--- src/rtl/gpu_cmd_sequencer.sv ---
// gpu_cmd_sequencer: runs one command at a time (CLEAR, LOAD_EDGE, SWAP, STATUS); ports cmd_*, ew_*, edge_*, clr_*, vblank/fb_sel, tx_*
module gpu_cmd_sequencer #(
  parameter int EDGE_AW = 10,
  parameter int WORDS_PER_EDGE = 3
) (
  input  logic               CLK,
  input  logic               rst,
  input  logic               cmd_valid,
  output logic               cmd_ready,
  input  logic [7:0]         cmd_op,
  input  logic [7:0]         cmd_arg,
  input  logic [15:0]        cmd_addr,
  input  logic               ew_valid,
  output logic               ew_ready,
  input  logic [15:0]        ew_data,
  output logic               edge_we,
  output logic [EDGE_AW-1:0] edge_addr,
  output logic [15:0]        edge_wdata,
  output logic               clr_start,
  output logic [7:0]         clr_color,
  input  logic               clr_done,
  input  logic               vblank,
  output logic               fb_sel,
  output logic               tx_valid,
  input  logic               tx_ready,
  output logic [7:0]         tx_data
);
  localparam int CW = $clog2(255 * WORDS_PER_EDGE + 1);
  localparam logic [7:0] OP_SWAP = 8'h01, OP_CLEAR = 8'h02, OP_EDGE = 8'h05, OP_STAT = 8'h07;
  typedef enum logic [2:0] {IDLE, CLEAR, EDGE, SWAP, STAT} state_t;
  state_t state, next;
  logic [CW-1:0] cnt;
  logic [EDGE_AW-1:0] ptr;
  logic [5:0] swap_cnt;
  logic err, accept, ew_hs, known;
  assign cmd_ready = state == IDLE;
  assign ew_ready = state == EDGE;
  assign tx_valid = state == STAT;
  assign accept = cmd_valid && cmd_ready;
  assign ew_hs = ew_valid && ew_ready;
  assign known = cmd_op inside {OP_SWAP, OP_CLEAR, OP_EDGE, OP_STAT};
  always_ff @(posedge CLK or negedge rst)
    if (!rst) state <= IDLE;
    else state <= next;
  always_comb begin
    next = state;
    unique case (state)
      IDLE:  if (accept) next = cmd_op == OP_CLEAR ? CLEAR :
                               cmd_op == OP_EDGE && cmd_arg != 8'd0 ? EDGE :
                               cmd_op == OP_SWAP ? SWAP :
                               cmd_op == OP_STAT ? STAT : IDLE;
      CLEAR: if (clr_done) next = IDLE;
      EDGE:  if (ew_hs && cnt == CW'(1)) next = IDLE;
      SWAP:  if (vblank) next = IDLE;
      STAT:  if (tx_ready) next = IDLE;
      default: next = IDLE;
    endcase
  end
  always_ff @(posedge CLK or negedge rst)
    if (!rst) begin
      cnt <= '0;
      ptr <= '0;
      swap_cnt <= '0;
      err <= 1'b0;
      edge_we <= 1'b0;
      edge_addr <= '0;
      edge_wdata <= '0;
      clr_start <= 1'b0;
      clr_color <= '0;
      fb_sel <= 1'b0;
      tx_data <= '0;
    end else begin
      clr_start <= accept && cmd_op == OP_CLEAR;
      edge_we <= ew_hs;
      if (accept && cmd_op == OP_CLEAR) clr_color <= cmd_arg;
      if (accept && cmd_op == OP_EDGE) begin
        cnt <= CW'(cmd_arg) * CW'(WORDS_PER_EDGE);
        ptr <= EDGE_AW'(cmd_addr * 16'(WORDS_PER_EDGE));
      end
      if (accept && cmd_op == OP_STAT) tx_data <= {fb_sel, err, swap_cnt};
      if (accept && !known) err <= 1'b1;
      else if (tx_valid && tx_ready) err <= 1'b0;
      if (ew_hs) begin
        edge_addr <= ptr;
        edge_wdata <= ew_data;
        ptr <= ptr + EDGE_AW'(1);
        cnt <= cnt - CW'(1);
      end
      if (state == SWAP && vblank) begin
        fb_sel <= ~fb_sel;
        swap_cnt <= swap_cnt + 6'd1;
      end
    end
endmodule
--- config.mk ---
export PLATFORM = asap7
export DESIGN_NAME = gpu_cmd_sequencer
export DESIGN_NICKNAME = d
export VERILOG_FILES = /design/src/rtl/gpu_cmd_sequencer.sv
export SDC_FILE = /design/constraint.sdc
export NUM_CORES = 1
export LEC_CHECK = 0
export BUFFER_PORTS_ARGS = -buffer_cell BUFx2_ASAP7_75t_R
export CAP_MARGIN = 0
export CORE_MARGIN = 2
export CORE_UTILIZATION = 51
export CORNER = TC
export DETAILED_ROUTE_END_ITERATION = 6
export GPL_TIMING_DRIVEN = 0
export PLACE_DENSITY = 0.9
export SETUP_SLACK_MARGIN = 15.0
export SYNTH_ARGS = -nofsm -noshare
export SYNTH_HDL_FRONTEND = slang
export SYNTH_SLANG_ARGS = --single-unit
--- constraint.sdc ---
# times in ps, capacitances in fF
create_clock -name CLK -period 270 [get_ports CLK]
set_input_delay 13.5 -clock CLK [delete_from_list [all_inputs] [get_ports CLK]]
set_output_delay 13.5 -clock CLK [all_outputs]
set_load 5 [all_outputs]
# --- After elaboration in Yosys (flattened, before gate mapping) ---
# Index checks and enable logic that the tools add are counted.
# Widths: inputs -> output; s select.
word_totals:
  regBits: 75
  inputBits: 55
  out_inout_bits: 48
  elab_cells: 65
classes:
  n_addsub: 3
  mul: 2
  n_eq_ne: 14
  muxes: 16
  bitwise: 1
  n_reduce_logical: 17
ops:
  columns: ["operator", "n"]
  rows:
  - ["$mux 10", 4]
  - ["$mux 3", 9]
  - ["$eq 8x3->1 const B", 2]
  - ["$mul 16x2->10 const B", 1]
  - ["$pmux 3 s5", 1]
  - ["$add 10x1->10 const B", 1]
  - ["$eq 10x1->1 const B", 1]
  - ["$logic_and 1x1->1", 10]
  - ["$mul 8x2->10 const B", 1]
  - ["$sub 10x1->10 const B", 1]
  - ["$eq 8x1->1 const B", 1]
  - ["$eq 8x2->1 const B", 1]
  - ["$reduce_bool 8->1", 1]
  - ["$add 6x1->6 const B", 1]
  - ["$eq 3x2->1 const B", 2]
  - ["$ne 2x1->1 const B", 3]
  - ["$reduce_and 5->1", 1]
  - ["$ne 2x2->1 const B", 2]
  - ["$reduce_bool 2->1", 2]
  - ["$reduce_bool 4->1", 1]
  - ["$eq 3x1->1 const B", 1]
  - ["$eq 3x3->1 const B", 1]
  - ["$logic_not 3->1", 1]
  - ["$mux 1", 2]
  - ["2 further kinds", 2]

# --- Longest topological paths before layout ---
# Gate-level depths: netlist of the first run.
logic_depth:
  ltp_word: 7
  depth_mapped: 8
  mapped_depth_nobuf: 6

# --- Worst setup path before layout of the first run ---
# OpenSTA, ideal clock, no wires.
synth_path:
  path_kind: "register -> register"
  from: "reg state[2]"
  to: "reg ptr[3]"
  setup_time_ps: 28.5
  t_arrival_ps: 265.1
  required_time_ps: 241.5
  slack_ps: -23.6
  stages_incl_launch_ff: 8
  n_path_buf: 2
  synth_period_minus_slack_ps: 293.6
  cell_sequence: "DFFASRHQNx1 INVx1 OR4x2 INVx1 BUFx3 BUFx3 OAI22x1 AOI22x1"
synth_between:
  elab_chain_cells: 4
  elab_cells_between_ends: 7
  cone_classes: "1 x eq/ne; 1 x mux; 5 x reduce/logical"
synth_rtl:
  columns: ["element", "line", "rtl"]
  rows:
  - ["start, declared", "31", "state_t state, next;"]
  - ["start signal, assigned", "44", "else state <= next;"]
  - ["$logic_not 3->1", "36", "assign cmd_ready = state == IDLE;"]
  - ["$logic_and 1x1->1", "39", "assign accept = cmd_valid && cmd_ready;"]
  - ["$logic_and 1x1->1", "76", "if (accept && cmd_op == OP_EDGE) begin"]
  - ["$reduce_bool 2->1 (no line)", null, null]
  - ["end signal, assigned", "78", "ptr <= EDGE_AW'(cmd_addr * 16'(WORDS_PER_EDGE));"]
  - ["end signal, assigned", "86", "ptr <= ptr + EDGE_AW'(1);"]
  - ["end, declared", "33", "logic [EDGE_AW-1:0] ptr;"]
# Parallel ways exist; a longest one is shown, timed or not.
# A chain may end at the register's enable or synchronous reset.

# --- Final worst setup path of the first run ---
layout_path:
  from: "reg state[2]"
  to: "reg tx_data[5]"
layout_between:
  elab_chain_cells: 3
layout_rtl:
  columns: ["element", "line", "rtl"]
  rows:
  - ["$logic_not 3->1", "36", null]
  - ["$logic_and 1x1->1", "39", null]
  - ["$logic_and 1x1->1", "80", "if (accept && cmd_op == OP_STAT) tx_data <= {fb_sel, err, swap_cnt};"]
  - ["end signal, assigned", "80", null]
  - ["end, declared", "26", "output logic [7:0] tx_data"]
# No other way between the ends.

==> results of run 1 <==
-- routing by layer --
layer,part of all wire,track usage
M3,0.52,0.169
M7,0,0
M2,0.32,0.168
M5,0.051,0.0329
M6,0,0
M4,0.11,0.0163
-- cells in the final DEF (no fill, tap or decap), types with 4 or more instances in the layout --
cell type,count
AOI21x1,13
NAND2x1,14
OR2x2,5
BUFx2,154
BUFx12f,5
INVx1,84
XNOR2x2,15
AND2x4,12
TIEHIx1,75
OR5x1,4
NOR2x1,5
OR4x1,5
OA31x2,4
OAI21x1,9
AND3x1,17
AO21x1,48
AOI22x1,4
AO221x1,4
BUFx3,24
OR3x1,11
AO32x1,5
OA21x2,26
OA211x2,6
INVx3,4
AND4x1,11
BUFx4,9
BUFx6f,12
NAND2x2,8
DFFASRHQNx1,75
XOR2x2,9
AND2x2,23
-- flip-flops by register name, indices dropped and copies added, names as in the netlist --
signal	count
err	1
edge_we	1
edge_addr	10
clr_color	8
tx_data	8
edge_wdata	16
swap_cnt	6
state	3
ptr	10
cnt	10
clr_start	1
fb_sel	1
-- logic make-up (layout without fill, tap and decap cells) --
group                     Yosys count  after routing  share of synthesized area
other                               1             75                   0.000662
xor gates and xnor gates           24             24                     0.0582
DFF                                75             75                      0.430
and+or+nand+nor                   124            124                      0.178
AOI/OAI and AO/OA                 136            136                      0.232
buffers and inverters             119            300                      0.101
-- worst max-delay path by stage --
| stage | to | cells after the start |
|---|---|---|
| final | tx_data[5]$_DFFE_PN0P_ | 7 |
| after global placement | ptr[3]$_DFFE_PN0P_ | 7 |
| after global routing | tx_data[5]$_DFFE_PN0P_ | 7 |
| after floorplan | ptr[9]$_DFFE_PN0P_ | 5 |
| after CTS | cnt[3]$_DFFE_PN0P_ | 7 |
| after detailed placement | ptr[9]$_DFFE_PN0P_ | 5 |
-- synthesized netlist by cell type (2+ instances only) --
| library cell | count | area (µm²) |
|---|---|---|
| AO22x1 | 3 | 0.394 |
| AOI21x1 | 13 | 1.52 |
| NAND3x1 | 2 | 0.321 |
| BUFx3 | 4 | 0.350 |
| OR5x1 | 4 | 0.467 |
| NOR2x1 | 5 | 0.437 |
| AO221x1 | 4 | 0.583 |
| OR4x1 | 5 | 0.510 |
| DFFASRHQNx1 | 75 | 28.4 |
| AO21x1 | 48 | 4.20 |
| OR3x1 | 11 | 0.962 |
| AOI211x1 | 2 | 0.350 |
| AO221x2 | 2 | 0.321 |
| AO21x2 | 2 | 0.204 |
| NOR3x1 | 3 | 0.481 |
| BUFx6f | 3 | 0.437 |
| OAI22x1 | 3 | 0.437 |
| XNOR2x2 | 15 | 2.41 |
| AND4x1 | 12 | 1.22 |
| OA31x2 | 4 | 0.875 |
| AO32x1 | 5 | 0.583 |
| OAI21x1 | 9 | 1.05 |
| OA21x2 | 26 | 2.65 |
| AND5x1 | 2 | 0.233 |
| INVx1 | 86 | 3.76 |
| NAND2x1 | 21 | 1.84 |
| OA211x2 | 6 | 0.700 |
| BUFx2 | 23 | 1.68 |
| OR2x2 | 5 | 0.437 |
| AND3x1 | 17 | 1.49 |
| XOR2x2 | 9 | 1.44 |
| AND2x2 | 34 | 2.97 |
| AOI22x1 | 4 | 0.583 |
-- worst max-delay path: stages, from the launching register on --
cell and delay, ps:
DFFASRHQNx1 85, NAND3x1 45, NOR3x1 32, AND4x1 28, BUFx6f 25, BUFx12f 22, NAND2x2 9, OA21x2 23
-- area by class of cell --
cell class	instances	area [µm²]	area share
Buffer	32	3.98	0.0449
Clock buffer	11	1.30	0.0146
Clock inverter	5	0.423	0.00477
Tap cell	82	2.39	0.0270
Tie cell	75	3.28	0.0370
Inverter	87	3.88	0.0437
Timing Repair Buffer	165	13.0	0.146
Multi-Input combinational cell	284	32.0	0.361
Sequential cell	75	28.4	0.321
-- report_power, final --
part / switching (mW) / total [mW] / internal, mW
Clock: 0.123 / 0.219 / 0.0965
Sequential: 0.0207 / 0.298 / 0.277
Combinational: 0.113 / 0.211 / 0.0983
Total: 0.256 / 0.728 / 0.472
-- timing repair --
action / 4_1_cts / 5_1_grt
cloned: 2 / 1
hold buffers: 45 / 13
setup endpoints to repair: 59 / 68
resized for setup: 15 / 12
hold endpoints to repair: 33 / 41
setup buffers: 12 / 7
pin swaps: 12 / 8
==> impl_results.md, run 1 <==
* Final core utilization at 0.710
* Most used flip-flop cell after synthesis: DFFASRHQNx1
* Critical R2R Launch: state[2]$_DFFE_PN0P_
* Sequential-to-total area share from yosys stat at 0.430
* Worst skew pair latency at 64 ps
* Flops & latches, synth at 75
* Worst setup startpoint: state[2]$_DFFE_PN0P_
* Die Ht at 15.4 µm
* Starting density of the core at 0.529
* CTS Buffer Depth at 2
* Die area at 237 µm²
* RSZ-0062 raised after global routing: yes
* Cells after DPL at 720
* Synth-to-Final Area Change at 34.1%
* CP Data Required Time at 318 ps
* DP Worst Slack at -26.3 ps
* Hold path cells at 4
* Post-layout min period at 290 ps
* Overall routing resource usage at 0.0795
* Worst slew pin tran at 143 ps
* P per Cell Area at 8210 nW/µm²
* First-pass DRT Iterations at 4
* Leak pwr at 76.0 nW
* DR DRC count at 0
* Buffers added on ports at 85
* ANT nets after route at 0
* Hold WC Path Type: in2reg
* Fin cells at 816
* Num Clock Sinks at 75
* Gr ovfl total at 0
* Total CTS buffers at 9
* Post-Syn Area at 66.1 µm²
* Cell area after layout at 88.7 µm²
* Slew headroom at 0.552
* Worst R2R End: tx_data[5]$_DFFE_PN0P_
* End of the worst hold path: edge_wdata[9]$_DFFE_PN0P_
* Clk root buf: BUFx4
* IO Count at 103
* FF-to-FF path depth at 7
* DRT Wirelength at 1620 µm
* Initial DRC count at 177
* Worst reg2reg setup slack at -20 ps
* Maximum vdd drop at 5.45 mV
* Placed inst area at 79.3 µm²
* WL per Instance at 1.98 µm
* Largest net degree at the start of global routing at 76
* Crit path DAT at 338 ps
* Nets at 784
* Routability cong. at 0.586
* M4 wire length at 174 µm
* Tot Pwr at 728 µW
* Clock slew seen by the registers of the worst setup and hold paths at 25 ps
* Run status: finished with violations
* Hold slack at 2.31 ps
* Crit path capture type: register
* Total negative slack at -510 ps
* Vias per cell at 6.60
* Startpoint types: register
* Fraction of registers with async set/reset at 1.00
* Synth Warn # at 1
* Fill cell count at 509
* Highest Clock Rate at 3450 MHz
* M2 wire length at 515 µm
* Hold Path Origin: ew_data[9]
* Max FO, Critical Path at 7
* Period utilisation layout at 1.07
* Final Hold Fails at 0
* Clk_skew at 3.89 ps
* Hpwl dp at 1080 µm
* Crit path kind: reg2reg
* Core area at 125 µm²
* Yosys cell types at 45
* CTS tree: built
* Die width at 15.4 µm
* N_diodes at 0
* Max Cap Violations at 0
* Post-Syn Instances at 479
* Share of cells above drive strength 1 at 0.455
* Vias after detailed routing at 5385
* Final setup vio count at 50
* Violated checks: setup timing
* Vias in the first global route at 4999
* Max-slew violation count at 0
* First-pass GRT wire length at 2470 µm
* H-tree lvl count at 3
* Wire length on M3 at 841 µm
* Min setup slack post-route at -19.7 ps
* # rows at 41
* Syn avg cell area at 0.138 µm²
Power figures use the tool's default switching activity.
==> inputs of run 2 (changes only) <==
- CTS_CLUSTER_DIAMETER: not set -> 8
- REMOVE_ABC_BUFFERS: not set -> 1
- SETUP_SLACK_MARGIN: 15.0 -> not set
==> run 2 against run 1 <==
The run still ends with setup timing unresolved. Maximum frequency up 0.45%. Combinational power about the same. Sequential power about the same. Wire length up 1.7%. Utilization up 0.16 points. Final cell count up 0.61%. Global-route usage about the same.
==> impl_results.md, run 2 (synthesis gave the netlist of run 1 again) <==
* Crit path capture type: register (unchanged)
* Crit path DAT at 335 ps (was 338 ps)
* Clk_skew at 4.98 ps (was 3.89 ps)
* Initial DRC count at 124 (was 177)
* DR DRC count at 0 (unchanged)
* Slew headroom at 0.651 (was 0.552)
* Commonest non-fill, non-tap cell in the layout: BUFx2 (unchanged)
* Total negative slack at -315 ps (was -510 ps)
* Clk root buf: BUFx4 (unchanged)
* Clock slew seen by the registers of the worst setup and hold paths at 26 ps (was 25 ps)
* Fill cell count at 580 (was 509)
* Share of cells above drive strength 1 at 0.459 (was 0.455)
* Max-slew violation count at 0 (unchanged)
* Run status: finished with violations (unchanged)
* M2 wire length at 550 µm (was 515 µm)
* H-tree lvl count at 3 (unchanged)
* Die width at 15.4 µm (unchanged)
* Vias in the first global route at 4987 (was 4999)
* Num Clock Sinks at 75 (unchanged)
* N_diodes at 0 (unchanged)
* First-pass DRT Iterations at 4 (unchanged)
* CP bufs+invs at 3 (was 2)
* Routability cong. at 0.569 (was 0.586)
* CTS tree: built (unchanged)
* CTS Buffer Depth at 2 (unchanged)
* Biggest register: edge_wdata (unchanged)
* Violated checks: setup timing (unchanged)
* Die area at 237 µm² (unchanged)
* ANT nets after route at 0 (unchanged)
* Critical path cell sequence: BUFx3, OR4x2, INVx6, BUFx6f, AND4x1, OR3x1, OA211x2 (was NAND3x1, NOR3x1, AND4x1, BUFx6f, BUFx12f, NAND2x2, OA21x2)
* Leak pwr at 76.2 nW (was 76.0 nW)
* First-pass GRT wire length at 2460 µm (was 2470 µm)
* Final Hold Fails at 0 (unchanged)
* Starting density of the core at 0.529 (unchanged)
* M4 wire length at 180 µm (was 174 µm)
* Tot Pwr at 724 µW (was 728 µW)
* Largest register FFs at 16 (unchanged)
* Crit-path max cell delay at 65 ps (was 85 ps)
* Reg area at 28.4 µm² (unchanged)
* Largest net degree at the start of global routing at 28 (was 76)
* Crit path kind: reg2reg (unchanged)
* CP top delay family: simple AND/OR/NAND/NOR gates (unchanged)
* Buffers added on ports at 96 (was 85)
* Startpoint types: register (unchanged)
* Vias after detailed routing at 5481 (was 5385)
* Die Ht at 15.4 µm (unchanged)
* Nets at 789 (was 784)
* RSZ-0062 raised after global routing: yes (unchanged)
* Hpwl dp at 1040 µm (was 1080 µm)
* Worst-path cell with the longest stage delay: DFFASRHQNx1 (unchanged)
* WL per Instance at 2.00 µm (was 1.98 µm)
* Highest Clock Rate at 3470 MHz (was 3450 MHz)
* Maximum vdd drop at 6.57 mV (was 5.45 mV)
* Min setup slack post-route at -18.4 ps (was -19.7 ps)
* Worst slew pin tran at 112 ps (was 143 ps)
* Post-layout min period at 288 ps (was 290 ps)
* Worst skew pair latency at 64 ps (about the same)
* Max Cap Violations at 0 (unchanged)
* Area of the multi-input gates at 31.9 µm² (was 32.0 µm²)
* DRT Wirelength at 1640 µm (was 1620 µm)
* P per Cell Area at 8140 nW/µm² (was 8210 nW/µm²)
* Final setup vio count at 30 (was 50)
* Vias per cell at 6.68 (was 6.60)
* Core area at 125 µm² (unchanged)
* Worst reg2reg setup slack at -18 ps (was -20 ps)
* Hold WC Path Type: in2reg (unchanged)
* Gr ovfl total at 0 (unchanged)
* Max FO, Critical Path at 4 (was 7)
* CP Data Required Time at 316 ps (was 318 ps)
* # rows at 41 (unchanged)
* Wire length on M3 at 823 µm (was 841 µm)
* Most frequent cells in the layout: 148 x BUFx2, 83 x INVx1, 75 x DFFASRHQNx1, 75 x TIEHIx1, 48 x AO21x1 (was 154 x BUFx2, 84 x INVx1, 75 x DFFASRHQNx1, 75 x TIEHIx1, 48 x AO21x1)
* Period utilisation layout at 1.07 (about the same)
* Total CTS buffers at 9 (unchanged)
* IO Count at 103 (unchanged)
* Synth-to-Final Area Change at 34.5% (was 34.1%)
* Overall routing resource usage at 0.0800 (was 0.0795)
==> run 2: metrics by stage <==
stage / instance area (µm²) / util / instances / hold WS [ps] / setup WS [ps]
after detailed placement: 76.8 / 0.615 / 702 / 40.9 / -174
after global placement: 75.9 / 0.607 / 699 / 42.0 / -291
after global routing: 88.9 / 0.711 / 821 / 0.0882 / -25.6
after floorplan: 66.5 / - / 521 / -7.66 / -221
after CTS: 86.3 / 0.691 / 803 / 0.199 / -14.8
final: 88.9 / 0.711 / 821 / 2.07 / -18.4
==> run 2: worst reg2reg max path, stage delays in order (launching register included) <==
cell,delay [ps]
DFFASRHQNx1,65
BUFx3,28
OR4x2,61
INVx6,18
BUFx6f,21
AND4x1,36
OR3x1,17
OA211x2,26
==> run 2: final timing paths <==
check                           cells past startpoint                        end                      from
worst max-delay path                                7         cnt[9]$_DFFE_PN0P_      state[1]$_DFFE_PN0P_
worst min-delay path                                3         ptr[8]$_DFFE_PN0P_               cmd_addr[8]
worst max register to register                      7         cnt[9]$_DFFE_PN0P_      state[1]$_DFFE_PN0P_
worst min register to register                      1   edge_addr[1]$_DFFE_PN0P_  edge_addr[1]$_DFFE_PN0P_
max in group asynchronous                           5  edge_wdata[1]$_DFFE_PN0P_                       rst
min in group asynchronous                           5         ptr[8]$_DFFE_PN0P_                       rst
==> run 2: layer usage <==
layer,GRT usage,vias to the layer above
M1,-,2038
M2,0.171,2972
M3,0.168,395
M4,0.0200,72
M5,0.0294,4
M6,0,0
M7,0,-
==> run 2: final cells by class <==
class | count | share of cell area
inverter | 87 | 0.0441
clock inverter | 6 | 0.00870
multi-input combinational | 287 | 0.358
tie | 75 | 0.0369
clock buffer | 10 | 0.0126
timing repair inverter | 1 | 0.000984
timing repair buffer | 198 | 0.191
sequential | 75 | 0.320
tap | 82 | 0.0269
==> run 2: what timing repair did <==
item / CTS / global route
pin swaps: 9 / 20
endpoints found under the setup margin: 56 / 29
hold endpoints to repair: 60 / 4
cloned: 6 / 1
resized for setup: 22 / 16
setup buffers: 29 / 13
hold buffers: 50 / 4
==> run 2: report_power, final <==
group	internal [mW]	switching, mW	total [mW]
Combinational	0.0988	0.113	0.212
Clock	0.0882	0.127	0.216
Sequential	0.277	0.0195	0.296
Total	0.464	0.260	0.724
==> inputs of run 3 (changes only) <==
- ABC_AREA: not set -> 1
- PLACE_DENSITY: 0.9 -> 0.89
==> run 3 against run 2 <==
The run now ends clean. Design area rose by 2.5%. Non-clock buffer count decreased by 18. Maximum frequency grew 7.5%. Register-to-register slack improved by 20 ps. Critical path depth up 1. Sequential share of layout area decreased by 0.79 points. Global-route usage is 0.36 points lower. Total power fell by 1.3%. Sequential power shrank 11%. Via count is 0.35% lower.
==> impl_results.md, run 3 <==
* Run status: finished clean (was finished with violations)
* Leak pwr at 75.8 nW (was 76.2 nW)
* Crit path capture type: register (unchanged)
* Sequential-to-total area share from yosys stat at 0.402 (was 0.430)
* Clk_skew at 4.30 ps (was 4.98 ps)
* Starting density of the core at 0.534 (was 0.529)
* Reg area at 28.4 µm² (unchanged)
* Max FO, Critical Path at 8 (was 4)
* Most frequent CP cell: BUFx3
* Vias per cell at 6.31 (was 6.68)
* Clock slew seen by the registers of the worst setup and hold paths at 24 ps (was 26 ps)
* Maximum vdd drop at 3.04 mV (was 6.57 mV)
* Post-layout min period at 268 ps (was 288 ps)
* Fraction of the mapped netlist area in compound gates at 0.212 (was 0.232)
* Tot Pwr at 714 µW (was 724 µW)
* Syn avg cell area at 0.133 µm² (was 0.138 µm²)
* First-pass DRT Iterations at 4 (unchanged)
* CTS Buffer Depth at 2 (unchanged)
* Crit-path max cell delay at 70 ps (was 65 ps)
* Clk root buf: BUFx4 (unchanged)
* Nets at 832 (was 789)
* Synth-to-Final Area Change at 29.0% (was 34.5%)
* Simple-Gate Fraction of Synth Area at 0.223 (was 0.178)
* Most frequent cells in the layout: 159 x BUFx2, 84 x INVx1, 75 x DFFASRHQNx1, 75 x TIEHIx1, 57 x AO21x1 (was 148 x BUFx2, 83 x INVx1, 75 x DFFASRHQNx1, 75 x TIEHIx1, 48 x AO21x1)
* N_diodes at 0 (unchanged)
* Most used flip-flop cell after synthesis: DFFASRHQNx1 (unchanged)
* Worst-path cell with the longest stage delay: DFFASRHQNx1 (unchanged)
* Die area at 249 µm² (was 237 µm²)
* CTS tree: built (unchanged)
* Area of the multi-input gates at 36.6 µm² (was 31.9 µm²)
* DR DRC count at 0 (unchanged)
* DRT Wirelength at 1590 µm (was 1640 µm)
* Xor-xnor portion of the synthesized cell area at 0.0772 (was 0.0582)
* IO Count at 103 (unchanged)
* Vias after detailed routing at 5462 (was 5481)
* ANT nets after route at 0 (unchanged)
* Largest register FFs at 16 (unchanged)
* Largest net degree at the start of global routing at 46 (was 28)
* Commonest non-fill, non-tap cell in the layout: BUFx2 (unchanged)
* Yosys top cell by area: DFFASRHQNx1 (unchanged)
* Final Hold Fails at 0 (unchanged)
* Routability cong. at 0.542 (was 0.569)
* Yosys cell types at 33 (was 45)
* Highest Clock Rate at 3730 MHz (was 3470 MHz)
* Gr ovfl total at 0 (unchanged)
* Count leader, synth: INVx1 (unchanged)
* Cells after DPL at 764 (was 702)
* Core area at 132 µm² (was 125 µm²)
* Post-synthesis adder-cell area fraction at 0 (unchanged)
* Share of cells above drive strength 1 at 0.377 (was 0.459)
* Die width at 15.8 µm (was 15.4 µm)
* Vias in the first global route at 5226 (was 4987)
* Max-slew violation count at 0 (unchanged)
* Die Ht at 15.8 µm (was 15.4 µm)
* Buffers added on ports at 96 (unchanged)
* Total CTS buffers at 9 (unchanged)
* Post-Syn Area at 70.6 µm² (was 66.1 µm²)
* Critical path cell sequence: BUFx3, AND3x4, AND2x4, AOI21x1, BUFx6f, INVx4, BUFx3, OAI21x1 (was BUFx3, OR4x2, INVx6, BUFx6f, AND4x1, OR3x1, OA211x2)
* Num Clock Sinks at 75 (unchanged)
* Final setup vio count at 0 (was 30)
* First-pass GRT wire length at 2510 µm (was 2460 µm)
* Largest family of logic cells by synthesized area: simple AND/OR/NAND/NOR gates (was compound AO/OA/AOI/OAI gates)
* Period utilisation layout at 0.993 (was 1.07)
* Flops & latches, synth at 75 (unchanged)
* Fraction of registers with async set/reset at 1.00 (unchanged)
* P per Cell Area at 7840 nW/µm² (was 8140 nW/µm²)
* # rows at 42 (was 41)
* Worst slew pin tran at 91.2 ps (was 112 ps)
* Post-synth top cells: 85 x INVx1, 75 x DFFASRHQNx1, 57 x AO21x1 (was 86 x INVx1, 75 x DFFASRHQNx1, 48 x AO21x1)
* Biggest register: edge_wdata (unchanged)
* Max Cap Violations at 0 (unchanged)
* CP Data Required Time at 314 ps (was 316 ps)
* Fin cells at 866 (was 821)
* Hold WC Path Type: in2reg (unchanged)
* Hpwl dp at 1100 µm (was 1040 µm)
* Top cell type's share of synthesized area at 0.402 (was 0.430)
* H-tree lvl count at 3 (unchanged)
* Worst skew pair latency at 64 ps (about the same)
* Fill cell count at 627 (was 580)
* Synth Warn # at 1 (unchanged)
* Ranking of synthesized cells by area: DFFASRHQNx1 40%, AO21x1 7.1%, OAI21x1 6.6% (was DFFASRHQNx1 43%, AO21x1 6.4%, INVx1 5.7%)
* Crit path DAT at 312 ps (was 335 ps)
* Initial DRC count at 138 (was 124)
* Startpoint types: register (unchanged)
* Crit path kind: reg2reg (unchanged)
* Overall routing resource usage at 0.0765 (was 0.0800)
* Slew headroom at 0.715 (was 0.651)
* Post-Syn Instances at 532 (was 479)
* WL per Instance at 1.84 µm (was 2.00 µm)
run 3: layout make-up:
cell class,instances,area share
timing repair buffer,180,0.154
multi-input combinational,347,0.402
sequential,75,0.312
tap,84,0.0269
timing repair inverter,1,0.000800
clock buffer,14,0.0195
clock inverter,2,0.00176
inverter,88,0.0467
tie,75,0.0360
run 3: cell families after synthesis:
group / after synthesis
and+or+nand+nor: 166
AOI/OAI and AO/OA: 144
buffers and inverters: 112
DFF: 75
xor gates and xnor gates: 34
other: 1
run 3: per-stage QoR:
step                      instance area, µm²  TNS, ps  worst slack, ps   util  hold slack [ps]
after floorplan                         71.8    -2332             -122      -            -7.66
after global placement                  81.3    -3730             -165  0.614             44.5
after detailed placement                81.9    -3991             -172  0.619             32.7
after CTS                               89.7    -3.51            -1.61  0.678            0.678
after global routing                    91.1    -6.19            -2.19  0.689             1.01
final                                   91.1        0             1.81  0.689             3.47
run 3: worst paths after layout:
| path | cells past startpoint | slack [ps] | endpoint | start |
|---|---|---|---|---|
| hold / removal | 4 | 3 | cnt[9]$_DFFE_PN0P_ | cmd_arg[7] |
| setup reg to reg | 8 | 2 | cnt[2]$_DFFE_PN0P_ | state[1]$_DFFE_PN0P_ |
| hold reg to reg | 1 | 61 | cnt[3]$_DFFE_PN0P_ | cnt[3]$_DFFE_PN0P_ |
| min in group asynchronous | 5 | 15 | tx_data[1]$_DFFE_PN0P_ | rst |
| setup / recovery | 8 | 2 | cnt[2]$_DFFE_PN0P_ | state[1]$_DFFE_PN0P_ |
| max in group asynchronous | 5 | 203 | edge_addr[3]$_DFFE_PN0P_ | rst |
run 3: layer usage:
| layer | share of wire | routed length, µm | global-route usage |
|---|---|---|---|
| M4 | 0.088 | 140 | 0.0160 |
| M5 | 0.050 | 79 | 0.0295 |
| M2 | 0.34 | 539 | 0.158 |
| M6 | 0 | 0 | 0 |
| M7 | 0 | 0 | 0 |
| M3 | 0.52 | 831 | 0.167 |
run 3: repair_timing:
| item | in CTS | in global routing |
|---|---|---|
| pin swaps | 0 | 2 |
| setup buffers | 7 | 12 |
| hold buffers | 62 | 1 |
| endpoints found under the setup margin | 46 | 14 |
| gates cloned | 3 | 1 |
| endpoints found under the hold margin | 51 | 1 |
| gates resized for setup | 10 | 7 |
run 3: power by group:
part	switching (mW)	total [mW]	internal, mW	leakage [nW]
Sequential	0.0166	0.263	0.247	12.0
Combinational	0.115	0.210	0.0955	61.3
Clock	0.116	0.241	0.125	2.48
run 3: worst max-delay path: cells and delay by family (launching register included):
family | cells | cell delay, ps
buffers and inverters | 4 | 84
and+or+nand+nor | 2 | 53
DFF | 1 | 70
AOI/OAI and AO/OA | 2 | 35
